<file path="src/rtl/adder5_seq_pkg.sv">
// Shared types and helpers for the multi-precision add sequencer.
package adder5_seq_pkg;

  localparam int CHUNK_W    = 5;
  localparam int MAX_CHUNKS = 16;
  localparam int MAX_W      = CHUNK_W * MAX_CHUNKS;

  typedef enum logic [1:0] {
    IDLE = 2'd0,
    RUN  = 2'd1,
    DONE = 2'd2
  } state_e;

  // Callers zero-extend their operand to MAX_W so one helper serves every NCHUNK.
  function automatic logic [CHUNK_W-1:0] chunk_sel(input logic [MAX_W-1:0] vec,
                                                   input int unsigned      idx);
    return vec[idx*CHUNK_W +: CHUNK_W];
  endfunction

endpackage

</file>
<file path="src/rtl/adder_5.sv">
// 5-bit ripple-carry adder; the single arithmetic resource of the sequencer.
module adder_5
  import adder5_seq_pkg::*;
(
  input  logic [CHUNK_W-1:0] a_i,
  input  logic [CHUNK_W-1:0] b_i,
  input  logic               cin_i,
  output logic [CHUNK_W-1:0] z_o,
  output logic               cout_o
);

  logic [CHUNK_W:0] c;

  assign c[0] = cin_i;

  for (genvar i = 0; i < CHUNK_W; i++) begin : g_fa
    assign z_o[i]   = a_i[i] ^ b_i[i] ^ c[i];
    assign c[i+1]   = (a_i[i] & b_i[i]) | (c[i] & (a_i[i] ^ b_i[i]));
  end

  assign cout_o = c[CHUNK_W];

endmodule

</file>
<file path="src/rtl/adder5_seq_ctrl.sv">
// Multi-precision add sequencer: one 5-bit chunk per clock, LSB first, through adder_5.
// Optional ADDER5_SEQ_SUB_EN adds a 'sub' port for a-b (cin ignored, cout=1 means no borrow).
module adder5_seq_ctrl
  import adder5_seq_pkg::*;
#(
  parameter int NCHUNK = 4
) (
  input  logic                      clk,
  input  logic                      rst,
  input  logic                      in_valid,
  output logic                      in_ready,
  input  logic [CHUNK_W*NCHUNK-1:0] a,
  input  logic [CHUNK_W*NCHUNK-1:0] b,
  input  logic                      cin,
`ifdef ADDER5_SEQ_SUB_EN
  input  logic                      sub,
`endif
  output logic                      out_valid,
  input  logic                      out_ready,
  output logic [CHUNK_W*NCHUNK-1:0] sum,
  output logic                      cout,
  output logic                      busy
);

  localparam int W     = CHUNK_W * NCHUNK;
  localparam int IDX_W = (NCHUNK > 1) ? $clog2(NCHUNK) : 1;
  localparam logic [IDX_W-1:0] IDX_LAST = IDX_W'(NCHUNK - 1);

  state_e             state_q, state_d;
  logic [IDX_W-1:0]   idx_q, idx_d;
  logic               carry_q, carry_d;
  logic [W-1:0]       sum_q, sum_d;
  logic               cout_q, cout_d;
  logic [W-1:0]       a_q, b_q;
  logic               accept;
  logic               carry_load;
  logic [CHUNK_W-1:0] add_a, add_b_raw, add_b, add_z;
  logic               add_co;

  assign accept = (state_q == IDLE) && in_valid;

`ifdef ADDER5_SEQ_SUB_EN
  logic sub_q;

  always_ff @(posedge clk) begin
    if (accept) begin
      sub_q <= sub;
    end
  end

  // Subtraction is a + ~b + 1, so the initial carry replaces cin.
  assign carry_load = sub ? 1'b1 : cin;
  assign add_b      = sub_q ? ~add_b_raw : add_b_raw;
`else
  assign carry_load = cin;
  assign add_b      = add_b_raw;
`endif

  // Operands are captured once and are immune to later changes on a/b.
  always_ff @(posedge clk) begin
    if (accept) begin
      a_q <= a;
      b_q <= b;
    end
  end

  assign add_a     = chunk_sel(MAX_W'(a_q), 32'(idx_q));
  assign add_b_raw = chunk_sel(MAX_W'(b_q), 32'(idx_q));

  adder_5 u_adder_5 (
    .a_i    (add_a),
    .b_i    (add_b),
    .cin_i  (carry_q),
    .z_o    (add_z),
    .cout_o (add_co)
  );

  always_ff @(posedge clk or posedge rst) begin
    if (rst) begin
      state_q <= IDLE;
      idx_q   <= '0;
      carry_q <= 1'b0;
      sum_q   <= '0;
      cout_q  <= 1'b0;
    end else begin
      state_q <= state_d;
      idx_q   <= idx_d;
      carry_q <= carry_d;
      sum_q   <= sum_d;
      cout_q  <= cout_d;
    end
  end

  always_comb begin
    state_d = state_q;
    idx_d   = idx_q;
    carry_d = carry_q;
    sum_d   = sum_q;
    cout_d  = cout_q;
    unique case (state_q)
      IDLE: begin
        if (in_valid) begin
          state_d = RUN;
          idx_d   = '0;
          carry_d = carry_load;
        end
      end
      RUN: begin
        sum_d[32'(idx_q)*CHUNK_W +: CHUNK_W] = add_z;
        carry_d = add_co;
        if (idx_q == IDX_LAST) begin
          cout_d  = add_co;
          idx_d   = '0;
          state_d = DONE;
        end else begin
          idx_d = idx_q + 1'b1;
        end
      end
      DONE: begin
        // No bypass back into RUN: one idle cycle separates operations.
        if (out_ready) begin
          state_d = IDLE;
        end
      end
      default: begin
        state_d = IDLE;
      end
    endcase
  end

  assign in_ready  = (state_q == IDLE);
  assign out_valid = (state_q == DONE);
  assign busy      = (state_q != IDLE);
  assign sum       = sum_q;
  assign cout      = cout_q;

endmodule

</file>
<file path="config.mk">
export PLATFORM = asap7
export DESIGN_NAME = adder5_seq_ctrl
export DESIGN_NICKNAME = d
export VERILOG_FILES = /design/src/rtl/adder5_seq_pkg.sv /design/src/rtl/adder_5.sv /design/src/rtl/adder5_seq_ctrl.sv
export SDC_FILE = /design/constraint.sdc
export NUM_CORES = 1
export LEC_CHECK = 0
export ABC_AREA = 1
export BUFFER_PORTS_ARGS = -buffer_cell BUFx2_ASAP7_75t_R
export CAP_MARGIN = 10
export CORE_MARGIN = 1
export CORE_UTILIZATION = 59
export CORNER = TC
export CTS_BUF_LIST = BUFx2_ASAP7_75t_R BUFx4_ASAP7_75t_R BUFx8_ASAP7_75t_R
export DETAILED_ROUTE_END_ITERATION = 10
export GPL_ROUTABILITY_DRIVEN = 0
export GPL_TIMING_DRIVEN = 0
export PLACE_DENSITY = 0.87
export SETUP_SLACK_MARGIN = 40.0
export SYNTH_ARGS = -nofsm -noshare
export SYNTH_HDL_FRONTEND = slang
export SYNTH_SLANG_ARGS = --single-unit
</file>
<file path="constraint.sdc">
# times in ps, capacitances in fF
create_clock -name clk -period 590 [get_ports clk]
set_clock_uncertainty 10 [all_clocks]
set_input_delay 147.5 -clock clk [delete_from_list [all_inputs] [get_ports clk]]
set_output_delay 147.5 -clock clk [all_outputs]
set_load 10 [all_outputs]
</file>
==> impl_summary.md, run 1 <==
Critical path
The endpoint identified for the worst register-to-register timing path is sum[19]. Data arrives at the worst endpoint at approximately 550 ps. The dominant cell type by count on the critical path is FAx1. In this run the register-to-register setup slack is 73 ps.

The critical path goes through BUFx2 > NAND2x1 > OAI22x1 > NOR2x1 > FAx1 > FAx1 > INVx1 > FAx1 > INVx1 > FAx1 > INVx1 > FAx1 > INVx1 > NAND3x1 > NAND2x1. The maximum fanout along the worst path is 10. The critical path is of the register to register type. The element type at the critical path end is a register. In this design, the stage delay of the slowest critical-path cell is slightly above 90 ps. The depth of the most critical reg-to-reg path is 15.

The slowest cell on the critical path is DFFASRHQNx1. The startpoint type of the worst setup path is a register. The required time of the critical path is roughly 630 ps. The launch instance of the worst register-to-register path is idx_q[1].

Clock tree
The clock latency on the worst-skew pair is approximately 62 ps. The hold buffer count at CTS is 0. The clock tree synthesis step divided the H-tree into 3 levels. No sink is reached through more buffers than the 2 on the longest clock path. The total of cells resized after clock tree synthesis is 0. TritonCTS built the clock tree.

After clock tree synthesis, the clock-pin slew on the worst setup and hold paths is 31 ps. The library cell used as clock root buffer is BUFx2. The clock sink count is 66. The number of buffers created by CTS is 9.

Post-CTS timing repair inserted 0 buffers for setup.

Power
Per report_power, the combinational group accounts for 64.9% of the total. The internal portion of total power is between 400 and 500 µW. The peak ir drop on the vdd network is 5.16 mV. Per report_power, the clock group accounts for 7.1% of the total. The leakage power total is between 0.04 and 0.05 µW. The power density normalized to cell area is around 15000 mW/mm². The part of the power in registers is approximately 28%. Summed over all nets, the switching power comes to roughly 500 µW. Overall power consumption after layout is estimated at 959 µW.

Of the total power, the share spent switching nets is 52.9%.

Floorplanning
The initial utilization of the core area, before any placement, comes to ~60%. The area enclosed by the die boundary is between 100 and 150 µm². After floorplanning, the core was divided into 35 placement rows. The number of primary I/O pins is 69. From left edge to right edge, the die measures between 10 and 15 µm. The region available for standard cell placement spans between 90 and 100 µm².

In this run the vertical extent of the chip is ~12 µm.

Timing
In the finished design, the share of the clock period the worst path needs comes to between 80% and 90%. The final number of hold-violating endpoints is 0. The number of pins with negative max-slew slack in the final report is 0. The final count of negative-setup-slack endpoints is 0.

The final critical path time including I/O delays and setup is 517 ps. Derived from the worst setup path, the maximum achievable clock frequency is 1940 MHz. Setup repair after global routing left no endpoint under its margin.

The transition at the pin with the smallest max-transition slack is 217 ps. The headroom to the max-slew limit is 32.2%. Summed over all failing endpoints, the final setup total negative slack is 0 ps.

Global route
After global routing the overflow that remains totals 0. The global routing usage summed across all routing layers is under 10%. The first-pass GRT wire length is approximately 1600 µm. The via count of the first global-routing pass is approximately 3600. The pin count of the biggest net entering global routing is 27.

Detailed routing
The DRC violation total after the first TritonRoute iteration is 61. The detail-routed net length per standard cell is ~1.5 µm. The count of unresolved DRC violations after routing is 0. The total detailed-routing wirelength is about 910 µm. The number of nets still failing antenna checks after routing is 0. The final route contains ~3600 vias. Dividing the detail-routed via count by the number of cells gives 5.83. The detailed-routing iteration count for the pre-antenna-repair pass is 4.

Worst hold path
The worst hold path depth is 3. The end point of the worst hold path is a_q[1]. The type of the most critical hold path is register to register. The worst hold path begins at a_q[1].

Synthesis
The post-synthesis average cell area is 0.126 µm². The post-synthesis sequential element count is 66. Synthesis produced between 400 and 500 cells. The mapped netlist covers between 50 and 60 µm². The number of distinct standard cells referenced by the synthesized netlist is 25. The share of the yosys chip area belonging to registers is roughly two fifths.

The number of warnings reported in the yosys synthesis log is 1.

Final layout
The final layout contains 590 nets. The number of inserted diodes is 0. The synthesis-to-finish area growth is 16.8%. The share of post-route cells with drive strength above 1 is between 20% and 30%. The count of cells in the finished layout, fillers not included, comes to just over 600.

Run status
The flow ran to the end, and the final reports show no timing, DRC or antenna violations.

Place
The cell count after placement is 599. The post-DP HPWL is roughly 750 µm. The count of buffers from port buffering is 68.

Flow run
The tool flagged a number of max-cap violations equal to 0.
## power by group through the flow
stage,registers (µW),logic [µW],clock network (µW)
5_1_grt,272,652,72.1
2_1_floorplan,271,547,0
4_1_cts,269,626,68.2
3_5_place_dp,275,625,0
6_report,268,623,67.8
3_3_place_gp,274,617,0
## registers in the layout, indices dropped and copies added (netlist names)
name and count:
cout 1, idx_q 2, sum 20, a_q 20, b_q 20, carry_q 1
state_q 2
## through the flow
stage / hold WS, ps / setup slack, ps / util, % / area [µm²]
after floorplan: 50.2 / 108 / - / 56.0
after global placement: 51.3 / 77.3 / 69.4 / 63.0
after detailed placement: 52.0 / 74.0 / 69.4 / 63.0
after CTS: 51.3 / 71.0 / 70.6 / 64.2
after global routing: 53.1 / 45.1 / 70.6 / 64.2
final: 51.2 / 73.2 / 70.6 / 64.2
## logic make-up (layout without fill, tap and decap cells)
family	after synthesis	count (layout)	share of synthesized area, %
simple gates	99	99	19.3
fa+ha+maj	5	5	1.86
buf+inv	144	228	14.8
other cells	1	26	0.0796
compound gates	121	121	24.8
flops	66	66	39.2
## per-layer routing
metal,vias to the layer above,track usage [%],wire length (µm)
M1,1490,-,-
M2,1881,18.8,316
M3,165,18.1,467
M4,47,2.66,79
M5,0,3.98,47
M6,0,0,0
M7,-,0,0
## how the worst max path moves through the flow
stage / from / endpoint / slack (ps) / cells past startpoint
2_1_floorplan: idx_q[1] / sum[14] / 108 / 15
3_3_place_gp: idx_q[1] / sum[19] / 77 / 15
3_5_place_dp: idx_q[1] / sum[14] / 74 / 15
4_1_cts: idx_q[1] / sum[9] / 71 / 15
5_1_grt: idx_q[1] / sum[4] / 45 / 15
6_report: idx_q[1] / sum[19] / 73 / 15
## critical path, delay by kind of cell (launching register included)
kind                     cells  cell delay, ps
adder cells (fa/ha/maj)      5             158
buffers and inverters        5             140
flip-flops                   1              93
AND/OR/NAND/NOR              4              79
AO/OA/AOI/OAI                1              18
## layout by cell type, fill, tap and decap left out, types with 5 or more instances in the layout
cell and instances:
AO21x1 25, BUFx3 6, DFFASRHQNx1 26, AOI22x1 6, DFFHQNx1 40, NAND3x1 22, TIEHIx1 26, BUFx2 91
INVx1 116, OAI21x1 85, NAND2x1 66, FAx1 5
## cells in the mapped netlist
| library cell | count | share of area [%] |
|---|---|---|
| NAND2x1 | 66 | 11 |
| OAI21x1 | 85 | 18 |
| OAI22x1 | 2 | 0.53 |
| BUFx6f | 1 | 0.27 |
| DFFHQNx1 | 40 | 21 |
| BUFx2 | 11 | 1.5 |
| INVx2 | 2 | 0.21 |
| DFFASRHQNx1 | 26 | 18 |
| BUFx4f | 2 | 0.42 |
| NAND3x1 | 22 | 6.4 |
| NAND2x2 | 2 | 0.53 |
| INVx4 | 1 | 0.16 |
| NOR2x2 | 4 | 1.1 |
| AND2x2 | 1 | 0.16 |
| INVx3 | 1 | 0.13 |
| AO22x1 | 1 | 0.24 |
| FAx1 | 5 | 1.9 |
| AOI21x1 | 2 | 0.42 |
| INVx1 | 116 | 9.2 |
| AOI22x1 | 6 | 1.6 |
| AO21x1 | 25 | 4.0 |
| BUFx12f | 4 | 1.9 |
| NOR2x1 | 4 | 0.64 |
| BUFx3 | 6 | 0.96 |
| TIEHIx1 | 1 | 0.080 |
## cell type report
| class | count | area, µm² |
|---|---|---|
| Buffer | 24 | 2.76 |
| Sequential cell | 66 | 21.5 |
| Clock buffer | 12 | 0.875 |
| Fill cell | 515 | 26.7 |
| Inverter | 120 | 5.35 |
| Tap cell | 70 | 2.04 |
| Tie cell | 26 | 1.14 |
| Clock inverter | 4 | 0.262 |
| Timing Repair Buffer | 68 | 4.96 |
| Multi-Input combinational cell | 225 | 25.3 |
Power figures use the tool's default switching activity.
==> run 2: changes to the inputs <==
--- a/config.mk
+++ b/config.mk
@@ -15,7 +15,7 @@
 export DETAILED_ROUTE_END_ITERATION = 10
 export GPL_ROUTABILITY_DRIVEN = 0
 export GPL_TIMING_DRIVEN = 0
-export PLACE_DENSITY = 0.87
+export PLACE_DENSITY = 0.95
 export SETUP_SLACK_MARGIN = 40.0
 export SYNTH_ARGS = -nofsm -noshare
 export SYNTH_HDL_FRONTEND = slang
==> impl_summary.md, run 2 (synthesized netlist as in run 1, its figures left out) <==
Final layout
The final cell count without fillers is 617 (was 615). Commonest non-fill, non-tap cells in the layout: INVx1 (116), BUFx2 (91), OAI21x1 (85), NAND2x1 (66), DFFHQNx1 (40) (unchanged). The most common cell after layout, fill and taps aside is INVx1 (unchanged). The number of inserted diodes is 0 (unchanged).

The count of nets after finishing is 592 (was 590). The utilization after layout was 70.9% (was 70.6%). The synthesis-to-finish area growth was 17.2% (was 16.8%). The final-layout fill cell count came to 450 (was 515). The share of post-route cells with drive strength above 1 is 22.1% (was 21.8%).

Critical path
The element type at the critical path end is a register (unchanged). The data arrival time of the worst path is 551 ps (was 553 ps). The maximum fanout along the worst path is 10 (unchanged). The required time of the critical path is 624 ps (was 626 ps).

The start-to-end type of the worst setup path was register to register (unchanged). The startpoint type of the worst setup path is a register (unchanged).

Timing
The maximum frequency from static timing analysis came to 1930 MHz (was 1940 MHz). The share of the clock period used by the worst path after layout came to 87.6% (about the same). The number of pins with negative max-slew slack in the final report is 0 (unchanged). The final critical path time including I/O delays and setup is 517 ps (about the same). The headroom to the max-slew limit was 32.2% (about the same). The sum of negative setup slack is 0 ps (unchanged).

RSZ-0062 raised after global routing: no (unchanged). The worst hold margin is 51.3 ps (was 51.2 ps). The final count of negative-setup-slack endpoints is 0 (unchanged).

The final number of hold-violating endpoints is 0 (unchanged). The transition at the pin with the smallest max-transition slack was 217 ps (about the same).

Floorplanning
The number of standard-cell rows in the floorplan is 35 (unchanged). The floorplan die height is 11.6 µm (unchanged). The effective utilization at floorplan is 60.5% (unchanged). The number of primary I/O pins was 69 (unchanged). The area enclosed by the die boundary is 136 µm² (unchanged). The x dimension of the die came to 11.6 µm (unchanged). The core area was 90.8 µm² (unchanged).

Place
The post-DP HPWL is 773 µm (was 745 µm). The cell count after placement is 599 (unchanged). The count of buffers from port buffering is 68 (unchanged).

Clock tree
The number of buffers created by CTS is 9 (unchanged). The TritonCTS clock tree is done (unchanged). The maximum number of buffers from clock root to sink was 2 (unchanged). The total of cells resized after clock tree synthesis is 0 (unchanged). The hold buffer count at CTS is 0 (unchanged). The deepest level of the CTS H-tree is 3 (unchanged). The library cell used as clock root buffer is BUFx2 (unchanged). The clock latency on the worst-skew pair came to 63 ps (was 62 ps). The clock sink count was 66 (unchanged).

The clock-pin transition on the worst setup and hold timing paths was 32 ps (was 31 ps).

Run status
Run status: complete, no violations (unchanged).

Worst hold path
The type of the most critical hold path is register to register (unchanged).

Detailed routing
The count of unresolved DRC violations after routing is 0 (unchanged). The total vias in the final route is 3665 (was 3583). The number of vias per cell is 5.94 (was 5.83). The detail-routed net length per standard cell is 1.54 µm (was 1.48 µm). The total detailed-routing wirelength is 953 µm (was 911 µm). The DRC violation total after the first TritonRoute iteration is 98 (was 61). The detailed-routing iteration count for the pre-antenna-repair pass was 2 (was 4).

The number of nets still failing antenna checks after routing is 0 (unchanged).

Global route
The total congestion overflow after global routing is 0 (unchanged). The pin count of the biggest net entering global routing was 27 (unchanged). The first-pass GRT wire length was 1590 µm (was 1560 µm). The via count of the first global-routing pass is 3539 (was 3611).

The global routing usage summed across all routing layers came to 9.11% (was 8.89%).

Power
The total power draw is 965 µW (was 959 µW). The leakage power total is 0.0447 µW (was 0.0443 µW). The peak ir drop on the vdd network is 5.08 mV (was 5.16 mV). The power density normalized to cell area came to 15000 mW/mm² (was 14900 mW/mm²).

Flow run
The number of max-capacitance violations reported is 0 (unchanged).
run 2: changes by cell type in the layout (fill, tap and decap cells not counted):
cell	change
BUFx6f	+1
BUFx3	+1
run 2: worst paths after layout:
| path | startpoint | end | slack [ps] | cells after the start |
|---|---|---|---|---|
| worst max-delay path | idx_q[0] | sum[9] | 73 | 16 |
| worst min-delay path | a_q[12] | a_q[12] | 51 | 3 |
| worst max register to register | idx_q[0] | sum[9] | 73 | 16 |
| worst min register to register | a_q[12] | a_q[12] | 51 | 3 |
| max in group asynchronous | rst | carry_q | 405 | 2 |
| min in group asynchronous | rst | sum[6] | 124 | 2 |
run 2: power by group:
part	total, µW	switching [µW]	internal (µW)
Combinational	629	435	194
Clock	68.8	46.4	22.4
Sequential	267	28.9	238
run 2: critical path: stages (launching register included):
cell	delay [ps]
DFFASRHQNx1	65
BUFx6f	29
BUFx2	42
NAND2x1	29
OAI22x1	16
NOR2x1	18
FAx1	27
FAx1	28
INVx1	18
FAx1	23
INVx1	18
FAx1	24
INVx1	19
FAx1	61
INVx1	36
NAND3x1	16
NAND2x1	15
run 2: area by class of cell:
class	count	area (µm²)	area share (%)
inverter	120	5.35	8.31
tap	70	2.04	3.17
clock inverter	4	0.262	0.408
sequential	66	21.5	33.4
buffer	24	2.76	4.28
timing repair buffer	70	5.19	8.06
clock buffer	12	0.875	1.36
multi-input combinational	225	25.3	39.2
tie	26	1.14	1.77
run 2: per-layer routing:
metal  routed length, µm  global-route usage [%]
M2                   321                    18.9
M3                   498                    19.2
M4                    85                    2.72
M5                    47                    3.70
M6                     0                       0
M7                     0                       0
run 2: what timing repair did:
action                                  CTS  global route
setup buffers                             0             2
hold endpoints to repair                  0             0
endpoints found under the setup margin    0             3
run 2: through the flow:
stage | setup slack [ps] | cell area (µm²)
after global routing | 44.6 | 64.4
after global placement | 81.3 | 63.0
after CTS | 62.0 | 64.2
final | 73.0 | 64.4
after floorplan | 108 | 56.0
after detailed placement | 66.0 | 63.0
==> run 3: changes to the inputs <==
--- a/config.mk
+++ b/config.mk
@@ -9,7 +9,7 @@
 export BUFFER_PORTS_ARGS = -buffer_cell BUFx2_ASAP7_75t_R
 export CAP_MARGIN = 10
 export CORE_MARGIN = 1
-export CORE_UTILIZATION = 59
+export CORE_UTILIZATION = 58
 export CORNER = TC
 export CTS_BUF_LIST = BUFx2_ASAP7_75t_R BUFx4_ASAP7_75t_R BUFx8_ASAP7_75t_R
 export DETAILED_ROUTE_END_ITERATION = 10
@@ -19,4 +19,6 @@
 export SETUP_SLACK_MARGIN = 40.0
 export SYNTH_ARGS = -nofsm -noshare
 export SYNTH_HDL_FRONTEND = slang
+export SYNTH_HIERARCHICAL = 1
+export SYNTH_MINIMUM_KEEP_SIZE = 0
 export SYNTH_SLANG_ARGS = --single-unit
==> impl_summary.md, run 3 <==
Detailed routing
The detailed-routing iteration count for the pre-antenna-repair pass came to 3 (was 2). The detailed-routed wire length on M4 is 91 µm (was 85 µm). The count of unresolved DRC violations after routing is 0 (unchanged).

The M3 wire length is 418 µm (was 498 µm). The total vias in the final route was 3259 (was 3665). The DRC violation total after the first TritonRoute iteration came to 65 (was 98).

The detail-routed net length per standard cell is 1.53 µm (was 1.54 µm). The uppermost layer routed is M5 (unchanged). The number of nets still failing antenna checks after routing is 0 (unchanged). The total detailed-routing wirelength is 841 µm (was 953 µm). The number of vias per cell is 5.93 (was 5.94). The M2 wire length is 290 µm (was 321 µm).

Synthesis
The dominant cell type by area after synthesis was DFFHQNx1 (unchanged). The most common cell in the synthesized netlist is NAND2x1 (was INVx1). The share of the yosys chip area belonging to registers is 43.3% (was 39.2%).

The number of distinct standard cells referenced by the synthesized netlist was 22 (was 25). The fraction of synthesized cell area in xor and xnor cells is 0% (unchanged). The main combinational cell family by area after synthesis was simple AND/OR/NAND/NOR gates (was compound AO/OA/AOI/OAI gates). Cell types with the highest counts after synthesis: NAND2x1 (87), INVx1 (71), OAI21x1 (43), DFFHQNx1 (40), DFFASRHQNx1 (26) (was INVx1 (116), OAI21x1 (85), NAND2x1 (66), DFFHQNx1 (40), DFFASRHQNx1 (26)). The post-synthesis sequential element count is 66 (unchanged). The primary flip-flop cell chosen by synthesis mapping was DFFHQNx1 (unchanged). The cell area after synthesis is 49.7 µm² (was 54.9 µm²). The fraction of the mapped netlist area in adder cells came to 2.05% (was 1.86%). The number of warnings reported in the yosys synthesis log is 33 (was 1). Synth top area cells: DFFHQNx1 (23%), DFFASRHQNx1 (20%), NAND2x1 (15%) (was DFFHQNx1 (21%), OAI21x1 (18%), DFFASRHQNx1 (18%)).

The simple-gate share of the synthesized area is 22.2% (was 19.3%). The fraction of registers with async set/reset is 39.4% (unchanged). The complex-gate fraction of the synthesized area is 19.7% (was 24.8%). The share of the synthesized area in the top cell type is 23.4% (was 21.2%). The gate count after technology mapping is 370 (was 436).

The post-synthesis average cell area is 0.134 µm² (was 0.126 µm²).

Critical path
The beginning of the critical path is idx_q[1] (was idx_q[0]). The startpoint type of the worst setup path is a register (unchanged). The worst flop-to-flop path endpoint is sum[4] (was sum[9]).

The maximum fanout along the worst path is 10 (unchanged). The start-to-end type of the worst setup path is register to register (unchanged). The element type at the critical path end is a register (unchanged).

The required time of the critical path is 628 ps (was 624 ps). The data arrival time of the worst path is 566 ps (was 551 ps). The depth of the most critical reg-to-reg path is 17 (was 16). The worst setup slack for register-to-register paths is 62 ps (was 73 ps).

The launch instance of the worst register-to-register path is idx_q[1] (was idx_q[0]). The destination of the critical timing path is sum[4] (was sum[9]).

Final layout
The final cell count without fillers is 550 (was 617). The synthesis-to-finish area growth is 19.1% (was 17.2%). The most common cell after layout, fill and taps aside is NAND2x1 (was INVx1). The share of post-route cells with drive strength above 1 is 25.7% (was 22.1%). Commonest non-fill, non-tap cells in the layout: NAND2x1 (87), BUFx2 (80), INVx1 (72), OAI21x1 (43), DFFHQNx1 (40) (was INVx1 (116), BUFx2 (91), OAI21x1 (85), NAND2x1 (66), DFFHQNx1 (40)). The count of nets after finishing is 527 (was 592). The number of inserted diodes is 0 (unchanged). The final-layout fill cell count is 420 (was 450).

Timing
The maximum frequency from static timing analysis is 1890 MHz (was 1930 MHz). The headroom to the max-slew limit came to 34.0% (was 32.2%). The share of the clock period used by the worst path after layout is 89.5% (was 87.6%). The sum of negative setup slack is 0 ps (unchanged). The final critical path time including I/O delays and setup is 528 ps (was 517 ps). The final count of negative-setup-slack endpoints is 0 (unchanged). The minimum setup slack in the final design is 61.9 ps (was 73.0 ps).

The final number of hold-violating endpoints is 0 (unchanged). The transition at the pin with the smallest max-transition slack is 211 ps (was 217 ps). RSZ-0062 raised after global routing: no (unchanged). The number of pins with negative max-slew slack in the final report is 0 (unchanged).

Run status
Run status: complete, no violations (unchanged).

Place
The count of buffers from port buffering came to 68 (unchanged). The cell count after placement came to 531 (was 599). The minimum setup slack after placement is 55.8 ps (was 66.0 ps). The post-DP HPWL is 668 µm (was 773 µm).

Floorplanning
The number of standard-cell rows in the floorplan was 34 (was 35). The floorplan die height is 11.3 µm (was 11.6 µm). The core area is 84.8 µm² (was 90.8 µm²). The number of primary I/O pins is 69 (unchanged). The x dimension of the die is 11.3 µm (was 11.6 µm). The area enclosed by the die boundary is 127 µm² (was 136 µm²). The effective utilization at floorplan is 58.7% (was 60.5%).

Flow run
The number of max-capacitance violations reported is 0 (unchanged).

Clock tree
The clock sink count is 66 (unchanged). The TritonCTS clock tree is done (unchanged). The library cell used as clock root buffer is BUFx2 (unchanged).

The maximum number of buffers from clock root to sink is 2 (unchanged). The number of buffers created by CTS is 9 (unchanged). The total of cells resized after clock tree synthesis came to 0 (unchanged). The clock-pin transition on the worst setup and hold timing paths is 36 ps (was 32 ps). The deepest level of the CTS H-tree was 3 (unchanged). The clock latency on the worst-skew pair is 65 ps (was 63 ps).

Global route
The via count of the first global-routing pass is 3291 (was 3539). The total congestion overflow after global routing was 0 (unchanged). The global routing usage summed across all routing layers is 8.81% (was 9.11%).

The pin count of the biggest net entering global routing is 27 (unchanged). The first-pass GRT wire length was 1420 µm (was 1590 µm).

Worst hold path
The type of the most critical hold path was register to register (unchanged).
-- run 3: changes by cell type after synthesis, sizes merged --
cell / previous run / this run
BUF: 24 / 21
OAI21: 85 / 43
AO21: 25 / 17
AND2: 1 / 2
AND3: 0 / 1
AOI22: 6 / 20
NOR2: 8 / 7
NAND3: 22 / 15
NAND2: 68 / 87
OAI22: 2 / 1
INV: 120 / 82
AO22: 1 / 0
-- run 3: area by class of cell --
cell class | instances | area [µm²] | share of cell area [%]
inverters | 82 | 3.91 | 6.59
plain buffers | 21 | 2.38 | 4.01
flip-flops and latches | 66 | 21.5 | 36.3
well taps | 68 | 1.98 | 3.35
repair buffers | 71 | 5.22 | 8.81
multi-input cells | 200 | 21.9 | 37.0
clock inverters | 7 | 0.554 | 0.935
tie cells | 26 | 1.14 | 1.92
clock buffers | 9 | 0.656 | 1.11
-- run 3: worst max-delay path, cell delays in order (launching register included) --
cell and delay (ps):
DFFASRHQNx1 80, INVx1 19, NOR2x1 15, BUFx2 40, AOI22x1 26, NAND2x1 19
FAx1 35, INVx3 12, FAx1 30, INVx3 12, FAx1 31, INVx3 12
FAx1 31, INVx3 12, FAx1 62, INVx3 27, NAND3x1 15, NAND2x1 15
-- run 3: kinds of logic after synthesis --
logic type	Yosys count
simple gates	112
other cells	1
compound gates	83
buf+inv	103
fa+ha+maj	5
flops	66
-- run 3: layer usage --
layer  track usage [%]  vias to the layer above
M2                18.5                     1722
M1                   -                     1307
M3                17.9                      193
M7                   0                        -
M4                3.10                       37
M5                3.75                        0
M6                   0                        0
-- run 3: metrics by stage --
stage	utilization (%)	cell area [µm²]	hold slack (ps)
6_report	69.9	59.3	39.9
4_1_cts	69.6	59.0	40.2
3_5_place_dp	68.2	57.8	41.7
2_1_floorplan	-	50.8	40.2
3_3_place_gp	68.2	57.8	41.4
5_1_grt	69.9	59.3	40.8
-- run 3: worst min path at each step --
stage,startpoint,endpoint,slack (ps),cells after the start
final,b_q[12],b_q[12],40,1
after global routing,b_q[0],b_q[0],41,1
after CTS,b_q[12],b_q[12],40,1
after detailed placement,b_q[12],b_q[12],42,1
after global placement,a_q[6],a_q[6],41,1
after floorplan,a_q[0],a_q[0],40,1
-- run 3: timing repair --
action / 4_1_cts / 5_1_grt
hold buffers: 0 / 0
endpoints found under the hold margin: 0 / 0
endpoints found under the setup margin: 0 / 4
setup buffers: 0 / 3
Power of run 3 is not shown: default switching activity piles up to over one toggle a cycle in this logic, so the estimate is an artifact.
